==> config.mk <==
export PLATFORM = ihp-sg13g2
export DESIGN_NAME = kernel_mem_ctrl_flat
export DESIGN_NICKNAME = d
export VERILOG_FILES = /design/src/rtl/kmem_ctrl_pkg.sv /design/src/rtl/kernel_mem_ctrl_if.sv /design/src/rtl/kmem_rd_pipe.sv /design/src/rtl/kernel_mem_ctrl.sv /design/src/flat_wrapper.sv
export SDC_FILE = /design/constraint.sdc
export NUM_CORES = 1
export LEC_CHECK = 0
export ABC_CLOCK_PERIOD_IN_PS = 2700
export BUFFER_PORTS_ARGS = -buffer_cell sg13g2_buf_2
export CORE_UTILIZATION = 30
export CTS_CLUSTER_SIZE = 4
export DETAILED_ROUTE_END_ITERATION = 10
export GPL_ROUTABILITY_DRIVEN = 0
export GPL_TIMING_DRIVEN = 0
export SETUP_SLACK_MARGIN = 0.2
export SLEW_MARGIN = 40
export SYNTH_ARGS = -nofsm -noshare
export SYNTH_HDL_FRONTEND = slang
export SYNTH_SLANG_ARGS = --single-unit
==> constraint.sdc <==
create_clock -name clk -period 2.7 [get_ports clk]
set_input_delay 0.135 -clock clk [delete_from_list [all_inputs] [get_ports clk]]
set_output_delay 0.135 -clock clk [all_outputs]
set_load 0.03 [all_outputs]
==> src/rtl/kmem_ctrl_pkg.sv <==
// Shared types and sizing helpers for the kernel memory controller.
package kmem_ctrl_pkg;

  localparam int DEF_DATA_WIDTH = 128;
  localparam int DEF_WORD_WIDTH = 32;
  localparam int WORDS_PER_BEAT = DEF_DATA_WIDTH / DEF_WORD_WIDTH;

  typedef enum logic [1:0] {IDLE, LOAD, READ, DRAIN} kmem_state_e;

  function automatic int calc_beats(input int kernel_size, input int words_per_beat);
    return (kernel_size + words_per_beat - 1) / words_per_beat;
  endfunction

endpackage

==> src/rtl/kernel_mem_ctrl_if.sv <==
// Host load, read command, kernel memory and MAC weight stream bundle.
// KMEM_CTRL_ERR_EN adds the sticky cmd_err status bit.
interface kernel_mem_ctrl_if
  import kmem_ctrl_pkg::*;
#(
  parameter int DATA_WIDTH    = DEF_DATA_WIDTH,
  parameter int WORD_WIDTH    = DEF_WORD_WIDTH,
  parameter int ADDRESS_WIDTH = 6
);
  logic                     load_start;
  logic                     load_valid;
  logic [DATA_WIDTH-1:0]    load_data;
  logic                     load_ready;
  logic                     load_done;
  logic                     read_start;
  logic                     read_done;
  logic                     busy;
  logic                     kernel_loaded;
  logic                     mem_en;
  logic                     mem_write_en;
  logic                     mem_last_address;
  logic [ADDRESS_WIDTH-1:0] mem_address;
  logic [DATA_WIDTH-1:0]    mem_data_in;
  logic [WORD_WIDTH-1:0]    mem_data_out;
  logic [WORD_WIDTH-1:0]    weight_out;
  logic                     weight_valid;
  logic [ADDRESS_WIDTH-1:0] weight_index;
`ifdef KMEM_CTRL_ERR_EN
  logic                     cmd_err;
`endif

  modport slave (
    input  load_start, load_valid, load_data, read_start, mem_data_out,
    output load_ready, load_done, read_done, busy, kernel_loaded,
           mem_en, mem_write_en, mem_last_address, mem_address, mem_data_in,
           weight_out, weight_valid, weight_index
`ifdef KMEM_CTRL_ERR_EN
    , output cmd_err
`endif
  );

  modport master (
    output load_start, load_valid, load_data, read_start, mem_data_out,
    input  load_ready, load_done, read_done, busy, kernel_loaded,
           mem_en, mem_write_en, mem_last_address, mem_address, mem_data_in,
           weight_out, weight_valid, weight_index
`ifdef KMEM_CTRL_ERR_EN
    , input cmd_err
`endif
  );

endinterface

==> src/rtl/kmem_rd_pipe.sv <==
// Delays read tags {valid, index, last} to line up with memory read data.
// READ_LATENCY must be at least 1.
module kmem_rd_pipe #(
  parameter int ADDRESS_WIDTH = 6,
  parameter int READ_LATENCY  = 1
) (
  input  logic                     clk,
  input  logic                     rst,
  input  logic                     i_vld,
  input  logic [ADDRESS_WIDTH-1:0] i_idx,
  input  logic                     i_last,
  output logic                     o_vld,
  output logic [ADDRESS_WIDTH-1:0] o_idx,
  output logic                     o_last
);
  logic [READ_LATENCY:1]                    vld_pipe;
  logic [READ_LATENCY:1]                    last_pipe;
  logic [READ_LATENCY:1][ADDRESS_WIDTH-1:0] idx_pipe;

  always_ff @(posedge clk) begin
    if (rst) begin
      vld_pipe  <= '0;
      last_pipe <= '0;
      idx_pipe  <= '0;
    end else begin
      vld_pipe[1]  <= i_vld;
      last_pipe[1] <= i_last;
      idx_pipe[1]  <= i_idx;
      for (int s = 2; s <= READ_LATENCY; s++) begin
        vld_pipe[s]  <= vld_pipe[s-1];
        last_pipe[s] <= last_pipe[s-1];
        idx_pipe[s]  <= idx_pipe[s-1];
      end
    end
  end

  assign o_vld  = vld_pipe[READ_LATENCY];
  assign o_idx  = idx_pipe[READ_LATENCY];
  assign o_last = last_pipe[READ_LATENCY];

endmodule

==> src/rtl/kernel_mem_ctrl.sv <==
// Kernel memory sequencer: packs host beats into kernel memory and streams weights to the MACs.
// Optional KMEM_CTRL_ERR_EN flags illegal commands on a sticky cmd_err.
module kernel_mem_ctrl
  import kmem_ctrl_pkg::*;
#(
  parameter int DATA_WIDTH    = DEF_DATA_WIDTH,
  parameter int WORD_WIDTH    = DEF_WORD_WIDTH,
  parameter int ADDRESS_WIDTH = 6,
  parameter int KERNEL_SIZE   = 9,
  parameter int READ_LATENCY  = 1
) (
  input logic              clk,
  input logic              rst,
  kernel_mem_ctrl_if.slave bus
);
  localparam int WPB     = DATA_WIDTH / WORD_WIDTH;
  localparam int BEATS   = calc_beats(KERNEL_SIZE, WPB);
  localparam int BW      = (BEATS > 1) ? $clog2(BEATS) : 1;
  localparam bit PARTIAL = (KERNEL_SIZE % WPB) != 0;

  kmem_state_e              r_state, w_state_nxt;
  logic [BW-1:0]            r_beat;
  logic                     r_kernel_loaded, r_load_done;
  logic                     r_mem_en, r_mem_write_en, r_mem_last_address;
  logic [ADDRESS_WIDTH-1:0] r_mem_address;
  logic [DATA_WIDTH-1:0]    r_mem_data_in;
  logic                     w_xfer, w_last_beat, w_last_addr, w_issue, w_rd_last, w_rd_start;

  assign w_xfer      = (r_state == LOAD) && bus.load_valid;
  assign w_last_beat = r_beat == BW'(BEATS - 1);
  assign w_last_addr = r_mem_address == ADDRESS_WIDTH'(KERNEL_SIZE - 1);
  assign w_issue     = r_mem_en && !r_mem_write_en;
  assign w_rd_start  = bus.read_start && r_kernel_loaded;

  always_ff @(posedge clk) begin
    if (rst) r_state <= IDLE;
    else     r_state <= w_state_nxt;
  end

  always_comb begin
    w_state_nxt = r_state;
    case (r_state)
      IDLE:    if (bus.load_start) w_state_nxt = LOAD;
               else if (w_rd_start) w_state_nxt = READ;
      LOAD:    if (w_xfer && w_last_beat) w_state_nxt = IDLE;
      READ:    if (w_last_addr) w_state_nxt = DRAIN;
      DRAIN:   if (bus.read_done) w_state_nxt = IDLE;
      default: w_state_nxt = IDLE;
    endcase
  end

  // Enables and done pulse default low each cycle; address/data hold between uses.
  always_ff @(posedge clk) begin
    if (rst) begin
      r_beat             <= '0;
      r_kernel_loaded    <= 1'b0;
      r_load_done        <= 1'b0;
      r_mem_en           <= 1'b0;
      r_mem_write_en     <= 1'b0;
      r_mem_last_address <= 1'b0;
      r_mem_address      <= '0;
      r_mem_data_in      <= '0;
    end else begin
      r_load_done    <= 1'b0;
      r_mem_en       <= 1'b0;
      r_mem_write_en <= 1'b0;
      case (r_state)
        IDLE: begin
          if (bus.load_start) begin
            r_kernel_loaded <= 1'b0;
            r_beat          <= '0;
          end else if (w_rd_start) begin
            r_mem_en      <= 1'b1;
            r_mem_address <= '0;
          end
        end
        LOAD: begin
          if (w_xfer) begin
            r_mem_en           <= 1'b1;
            r_mem_write_en     <= 1'b1;
            r_mem_address      <= ADDRESS_WIDTH'(int'(r_beat) * WPB);
            r_mem_data_in      <= bus.load_data;
            r_mem_last_address <= !(w_last_beat && PARTIAL);
            if (w_last_beat) begin
              r_load_done     <= 1'b1;
              r_kernel_loaded <= 1'b1;
            end else begin
              r_beat <= r_beat + 1'b1;
            end
          end
        end
        READ: begin
          if (!w_last_addr) begin
            r_mem_en      <= 1'b1;
            r_mem_address <= r_mem_address + 1'b1;
          end
        end
        default: ;
      endcase
    end
  end

  kmem_rd_pipe #(
    .ADDRESS_WIDTH(ADDRESS_WIDTH),
    .READ_LATENCY (READ_LATENCY)
  ) u_rd_pipe (
    .clk   (clk),
    .rst   (rst),
    .i_vld (w_issue),
    .i_idx (r_mem_address),
    .i_last(w_issue && w_last_addr),
    .o_vld (bus.weight_valid),
    .o_idx (bus.weight_index),
    .o_last(w_rd_last)
  );

  assign bus.read_done        = bus.weight_valid && w_rd_last;
  assign bus.load_ready       = r_state == LOAD;
  assign bus.busy             = r_state != IDLE;
  assign bus.load_done        = r_load_done;
  assign bus.kernel_loaded    = r_kernel_loaded;
  assign bus.mem_en           = r_mem_en;
  assign bus.mem_write_en     = r_mem_write_en;
  assign bus.mem_last_address = r_mem_last_address;
  assign bus.mem_address      = r_mem_address;
  assign bus.mem_data_in      = r_mem_data_in;
  assign bus.weight_out       = bus.mem_data_out;

`ifdef KMEM_CTRL_ERR_EN
  logic r_cmd_err, w_err;

  // A read request is only an error when no load request claims the same cycle.
  assign w_err = ((r_state == IDLE) && bus.read_start && !bus.load_start && !r_kernel_loaded)
              || ((r_state != IDLE) && (bus.load_start || bus.read_start))
              || ((r_state != LOAD) && bus.load_valid);

  always_ff @(posedge clk) begin
    if (rst)        r_cmd_err <= 1'b0;
    else if (w_err) r_cmd_err <= 1'b1;
  end

  assign bus.cmd_err = r_cmd_err;
`endif

endmodule

==> src/flat_wrapper.sv <==
// flat-port wrapper written by rule: the top's interface ports become plain ports
module kernel_mem_ctrl_flat import kmem_ctrl_pkg::*;
#(
  parameter int DATA_WIDTH    = DEF_DATA_WIDTH,
  parameter int WORD_WIDTH    = DEF_WORD_WIDTH,
  parameter int ADDRESS_WIDTH = 6,
  parameter int KERNEL_SIZE   = 9,
  parameter int READ_LATENCY  = 1
)
  (clk, rst, bus_load_start, bus_load_valid, bus_load_data, bus_read_start, bus_mem_data_out, bus_load_ready, bus_load_done, bus_read_done, bus_busy, bus_kernel_loaded, bus_mem_en, bus_mem_write_en, bus_mem_last_address, bus_mem_address, bus_mem_data_in, bus_weight_out, bus_weight_valid, bus_weight_index);
  kernel_mem_ctrl_if #(.DATA_WIDTH(DATA_WIDTH), .WORD_WIDTH(WORD_WIDTH), .ADDRESS_WIDTH(ADDRESS_WIDTH)) bus_i ();
  input logic clk;
  input logic rst;
  input wire logic [$bits(bus_i.load_start)-1:0] bus_load_start;
  input wire logic [$bits(bus_i.load_valid)-1:0] bus_load_valid;
  input wire logic [$bits(bus_i.load_data)-1:0] bus_load_data;
  input wire logic [$bits(bus_i.read_start)-1:0] bus_read_start;
  input wire logic [$bits(bus_i.mem_data_out)-1:0] bus_mem_data_out;
  output wire logic [$bits(bus_i.load_ready)-1:0] bus_load_ready;
  output wire logic [$bits(bus_i.load_done)-1:0] bus_load_done;
  output wire logic [$bits(bus_i.read_done)-1:0] bus_read_done;
  output wire logic [$bits(bus_i.busy)-1:0] bus_busy;
  output wire logic [$bits(bus_i.kernel_loaded)-1:0] bus_kernel_loaded;
  output wire logic [$bits(bus_i.mem_en)-1:0] bus_mem_en;
  output wire logic [$bits(bus_i.mem_write_en)-1:0] bus_mem_write_en;
  output wire logic [$bits(bus_i.mem_last_address)-1:0] bus_mem_last_address;
  output wire logic [$bits(bus_i.mem_address)-1:0] bus_mem_address;
  output wire logic [$bits(bus_i.mem_data_in)-1:0] bus_mem_data_in;
  output wire logic [$bits(bus_i.weight_out)-1:0] bus_weight_out;
  output wire logic [$bits(bus_i.weight_valid)-1:0] bus_weight_valid;
  output wire logic [$bits(bus_i.weight_index)-1:0] bus_weight_index;
  assign bus_i.load_start = bus_load_start;
  assign bus_i.load_valid = bus_load_valid;
  assign bus_i.load_data = bus_load_data;
  assign bus_i.read_start = bus_read_start;
  assign bus_i.mem_data_out = bus_mem_data_out;
  assign bus_load_ready = bus_i.load_ready;
  assign bus_load_done = bus_i.load_done;
  assign bus_read_done = bus_i.read_done;
  assign bus_busy = bus_i.busy;
  assign bus_kernel_loaded = bus_i.kernel_loaded;
  assign bus_mem_en = bus_i.mem_en;
  assign bus_mem_write_en = bus_i.mem_write_en;
  assign bus_mem_last_address = bus_i.mem_last_address;
  assign bus_mem_address = bus_i.mem_address;
  assign bus_mem_data_in = bus_i.mem_data_in;
  assign bus_weight_out = bus_i.weight_out;
  assign bus_weight_valid = bus_i.weight_valid;
  assign bus_weight_index = bus_i.weight_index;
  kernel_mem_ctrl #(.DATA_WIDTH(DATA_WIDTH), .WORD_WIDTH(WORD_WIDTH), .ADDRESS_WIDTH(ADDRESS_WIDTH), .KERNEL_SIZE(KERNEL_SIZE), .READ_LATENCY(READ_LATENCY)) u_core (.clk(clk), .rst(rst), .bus(bus_i));
endmodule
Word level (Yosys, flattened, before mapping)
Cells that the tools add are included.
W data, S select, Z words.
{"block": "totals", "mem_bits_rw": 0, "latch_bits": 0, "out_inout_bits": 181, "romBits": 0, "regBits": 151, "n_memories": 0}
{"block": "classes", "div_mod_pow": 0, "n_reduce_logical": 19, "n_mul": 0, "magnitude_cmp": 0, "shift": 0, "n_mux": 25, "bitwise": 2, "n_eq_ne": 16, "addsub": 2}
{"cell": "$mux W6", "n": 4}
{"cell": "$pmux W6 S3", "n": 1}
{"cell": "$mux W2", "n": 8}
{"cell": "$reduce_and A4 Y1", "n": 3}
{"cell": "$ne A2 B1 Y1 const B", "n": 5}
{"cell": "$ne A2 B2 Y1 const B", "n": 5}
{"cell": "$mux W1", "n": 8}
{"cell": "$pmux W2 S4", "n": 1}
{"cell": "$add A6 B1 Y6 const B", "n": 1}
{"cell": "$eq A2 B2 Y1 const B", "n": 3}
{"cell": "$eq A6 B4 Y1 const B", "n": 1}
{"cell": "$logic_and A1 B1 Y1", "n": 6}
{"cell": "$reduce_and A5 Y1", "n": 1}
{"cell": "$pmux W2 S2", "n": 1}
{"cell": "$reduce_bool A2 Y1", "n": 2}
{"cell": "$ne A3 B2 Y1 const B", "n": 1}
{"cell": "$pmux W1 S3", "n": 1}
{"cell": "$reduce_bool A3 Y1", "n": 1}
{"cell": "$reduce_or A3 Y1", "n": 1}
{"cell": "$add A2 B1 Y2 const B", "n": 1}
{"cell": "$eq A2 B1 Y1 const B", "n": 1}
{"cell": "$logic_not A1 Y1", "n": 2}
{"cell": "$logic_not A2 Y1", "n": 1}
{"cell": "$not A1 Y1", "n": 2}
{"cell": "other kinds (3)", "n": 3}

Longest topological paths before layout
{"block": "logic_depth", "word_depth": 5, "ltp_mapped": 8, "ltp_nobuf": 5}

Modules after synthesis
Synthesis repeated with hierarchy kept, for this count alone.
{"block": "unflattened", "hier_cells": 707, "area_unflattened_um2": 13490.1}
{"mod": "kernel_mem_ctrl", "cells_each": 690, "n_inst": 1, "area_each_um2": 13018.3, "seq_area_each_um2": 7005.4}
{"mod": "kmem_rd_pipe", "cells_each": 17, "n_inst": 1, "area_each_um2": 471.7, "seq_area_each_um2": 391.9}

Least setup slack after synthesis
OpenSTA, ideal clock, no wires.
{"block": "synth_timing", "path_type": "reg-to-reg", "startpoint": "register u_core.r_state[0]", "endpoint": "register u_core.r_mem_data_in[100], in the netlist u_core.bus.mem_data_in[100]", "arrival_time_ns": 1.029, "path_buffers": 4, "stages_incl_launch_ff": 9, "synth_period_minus_slack_ns": 1.157, "setup_ns": 0.128, "slack_ns": 1.543, "cell_sequence": "dfrbpq_1 -> buf_16 -> nor2b_2 -> and2_1 -> buf_8 -> buf_16 -> buf_16 -> nand2_2 -> a21oi_2"}
{"block": "synth_between", "elab_chain_len": 3}
{"item": "start: declaration", "line": "kernel_mem_ctrl.sv:21", "source": "kmem_state_e r_state, w_state_nxt;"}
{"item": "start signal: assignment", "line": "kernel_mem_ctrl.sv:37", "source": "else r_state <= w_state_nxt;"}
{"item": "$eq A2 B1 Y1 (*)"}
{"item": "net bus_load_ready", "line": "flat_wrapper.sv:19", "source": "output wire logic [$bits(bus_i.load_ready)-1:0] bus_load_ready;"}
{"item": "$logic_and A1 B1 Y1", "line": "kernel_mem_ctrl.sv:29", "source": "assign w_xfer = (r_state == LOAD) && bus.load_valid;"}
{"item": "$reduce_and A2 Y1 (no line) (*)"}
{"item": "end signal: assignment", "line": "kernel_mem_ctrl.sv:82", "source": "r_mem_data_in <= bus.load_data;"}
{"item": "end: declaration", "line": "kernel_mem_ctrl.sv:26", "source": "logic [DATA_WIDTH-1:0] r_mem_data_in;"}
Mark *: on every way through the listed nets, which the timed path passes. The rest lies on a longest branch.
A chain may end at the register's enable or synchronous reset.

Worst setup path in the final report
{"block": "layout_timing", "startpoint": "register u_core.r_state[0]", "endpoint": "register u_core.r_mem_data_in[1], in the netlist u_core.bus.mem_data_in[1]"}
{"block": "layout_between", "elab_chain_len": 3}
{"item": "$eq A2 B1 Y1 (*)", "line": "kernel_mem_ctrl.sv:29, kernel_mem_ctrl.sv:67"}
{"item": "$logic_and A1 B1 Y1", "line": "kernel_mem_ctrl.sv:29"}
{"item": "$reduce_and A2 Y1 (no line) (*)"}
Mark *: on every way between the ends. The rest lies on a longest branch, timed or not.

==> out/metrics.yaml <==
outcome: "finished with violations"
violations: "max-fanout violations"
drive_gt1_share_pct: 41.3
wire_per_inst_microns: 27.0
crit_path_end_kind: "flip-flop"
synth_mux_area_share_pct: 0.288
arrival_ps: 2410
worst_pin_slew_ps: 735
synth_seq_cells: 151
dp.cells: 1212
netlist_area_sq_um: 13300
seq_area_frac_synth_pct: 55.8
antenna_cells: 0
ys_types: 29
layout.nets: 1558
grt_pass1_vias: 7390
clockBufferDepth: 3
htreeDepth: 5
initial_core_util_pct: 30.4
r2r_slack_ps: 520
drv_slew: 0
cts_buffers: 49
post-dp-hpwl_mm: 28.8
portBuffers: 312
r2r_start: "u_core.r_state[0]$_SDFFE_PP0P_"
fin_crit_ps: 2180
gr-usage-metal3_pct: 13.0
num_io_pins: 346
cpMostUsedCell: "buf_16"
min_to: "u_core.r_state[1]$_SDFFE_PP0P_"
fanout_violations: 1
relSlewSlack_pct: 70.7
synthSimpleGateAreaFrac_pct: 20.1
grt-ovfl-total: 0
final_common_cell: "buf_2"
rr_worst_depth: 10
grt_max_degree: 17
drt-total-wl_mm: 37.9
rsz0062_at_grt: "no"
vias: 6821
via_per_inst: 4.87
core_sq_um: 43600
drt-metal2-wl_mm: 20.4
first_pass_iters: 4
metal2_usage_pct: 20.4
die_w_microns: 245
well_tap_count: 0
p_leak_nw: 1590
ant_nets: 0
hold_viol_final: 0
drc: 0
post_cts_resized: 0
layout_common_cells: "buf_2, nand2_1, dfrbpq_1, tiehi, dlygate4sd3_1"
track_usage_pct: 8.26
critPathRequiredTime_ps: 2930
max_stage_delay_ps: 550
syn_to_final_growth_pct: 59.7
cts-root-buf: "buf_8"
grtUsagemetal4_pct: 0.389
fin_skew_ps: 13.0
synth_cells: 706
fin_cells: 1400
metal3_length_mm: 16.6
dr_wl_metal4_microns: 839
synth_comb_area_leader: "simple AND/OR/NAND/NOR gates"
clock_latency_ps: 380
worstPathCellList: "buf_16 > nor2b_2 > and2_1 > buf_8 > buf_16 > buf_1 > buf_16 > buf_1 > nand2_2 > a21oi_2"
final.setup.tns_ps: 0
start_kind: "flip-flop"
die_h_microns: 245
ir_drop_uv: 7400
syn_avg_cell_area_sq_um: 18.8
final-setup-viol-count: 0
cts_tree: "built"
cap_violations: 0
hp-class: "input pin to flip-flop"
synth_compound_area_share_pct: 14.1
crit_slowest_cell: "buf_1"
die_area_sq_um: 60100
r2r-end: "u_core.bus.mem_data_in[1]$_SDFFE_PP0P_"
path_clk_slew_ps: 30
rows: 55
synthXorXnorAreaFrac_pct: 0
grt_pass1_wl_mm: 56.5
top_usage_layer: "Metal2"
critPathKind: "flip-flop to flip-flop"
yosysWarningCount: 1
fmax_mhz: 459
cts.sinks: 151
critPathMaxFanout: 8
holdPathStages: 4
antenna_found_initial: 0
fin_hold_ws_ps: 41.6
fin_crit_sh_pct: 80.6
p_per_area_nw_per_um2: 303
drt_iter0_drc: 197
hold_start: "bus_read_start"
## layer usage
layer   part of all wire (%)  vias up
Metal1                     -     3619
Metal2                    54     3129
Metal3                    44       73
Metal4                   2.2        0
Metal5                     0        -
## flip-flops by register name (all words and copies together) (netlist names), 2 cells and up
register / flops
u_core.r_state: 2
u_core.bus.mem_address: 6
u_core.r_beat: 2
u_core.u_rd_pipe.o_idx: 6
u_core.bus.mem_data_in: 128
## Yosys cell counts
cell type	n	share of area (%)
buf_2	2	0.14
a21oi_1	48	3.3
a21o_1	1	0.096
nor2b_2	1	0.096
nand2b_1	6	0.41
buf_4	14	1.5
buf_8	6	1.1
nor4_1	1	0.082
and2_1	7	0.48
o21ai_1	7	0.48
a221oi_1	1	0.11
nor2_1	12	0.66
or2_1	2	0.14
nor2b_1	5	0.34
a22oi_1	3	0.25
dfrbpq_1	151	56
nor2_2	1	0.082
mux4_1	1	0.29
buf_16	11	3.8
nor4_2	1	0.16
inv_1	10	0.41
nand2_1	173	9.5
tiehi	1	0.055
nand2_2	91	7.5
a21oi_2	90	9.9
nor3_1	5	0.34
nand3_1	3	0.21
nand4_1	2	0.16
buf_1	50	2.7
## cell type report
cell class | count | area (sq um)
clock inverters | 9 | 49.0
inverters | 10 | 54.4
multi-input cells | 461 | 4570
clock buffers | 49 | 1500
fillers | 2456 | 22400
repair buffers | 486 | 5270
flip-flops and latches | 151 | 7400
plain buffers | 83 | 1220
tie cells | 151 | 1100
## worst max path at each step
stage / from / endpoint / slack [ps] / cells past startpoint
floorplan: u_core.r_state[0]$_SDFFE_PP0P_ / u_core.bus.mem_data_in[100]$_SDFFE_PP0P_ / 1540 / 8
global placement: u_core.r_state[0]$_SDFFE_PP0P_ / u_core.bus.mem_data_in[121]$_SDFFE_PP0P_ / 1490 / 8
detailed placement: u_core.r_state[0]$_SDFFE_PP0P_ / u_core.bus.mem_data_in[17]$_SDFFE_PP0P_ / 460 / 10
CTS: u_core.r_state[0]$_SDFFE_PP0P_ / u_core.bus.mem_data_in[17]$_SDFFE_PP0P_ / 410 / 10
global route: u_core.r_state[0]$_SDFFE_PP0P_ / u_core.bus.mem_data_in[6]$_SDFFE_PP0P_ / 330 / 10
finish: u_core.r_state[0]$_SDFFE_PP0P_ / u_core.bus.mem_data_in[1]$_SDFFE_PP0P_ / 520 / 10
## critical path, delay by kind of cell, from the launching register on
kind | cells | cell delay (ps)
buffers and inverters | 6 | 1300
AO/OA/AOI/OAI | 1 | 70
AND/OR/NAND/NOR | 3 | 440
flip-flops | 1 | 210
## cells by family (layout without fill, tap and decap cells)
kind of cell,after synthesis,in the layout
and+or+nand+nor,310,310
DFF,151,151
AOI/OAI and AO/OA,150,150
buffers and inverters,93,637
other,1,151
muxes,1,1
## what timing repair did
item | CTS | global route
setup buffers | 0 | 0
hold buffers | 130 | 0
endpoints found under the setup margin | 0 | 0
hold endpoints to repair | 131 | 0
## power breakdown
group	internal, W	switching (W)
clock network	0.00177	0.000812
registers	0.00313	0.0000264
logic	0.000321	0.000345
## stage by stage
step | power (W) | worst slack [ps] | utilization (%) | cell area (sq um)
finish | 0.00640 | 523 | 48.5 | 21200
floorplan | 0.00350 | 1540 | - | 14300
global route | 0.00662 | 330 | 48.5 | 21200
global placement | 0.00370 | 1490 | 39.4 | 17200
detailed placement | 0.00373 | 460 | 40.1 | 17500
CTS | 0.00645 | 408 | 48.5 | 21200
No activity file was read; power rests on OpenSTA's default activity.
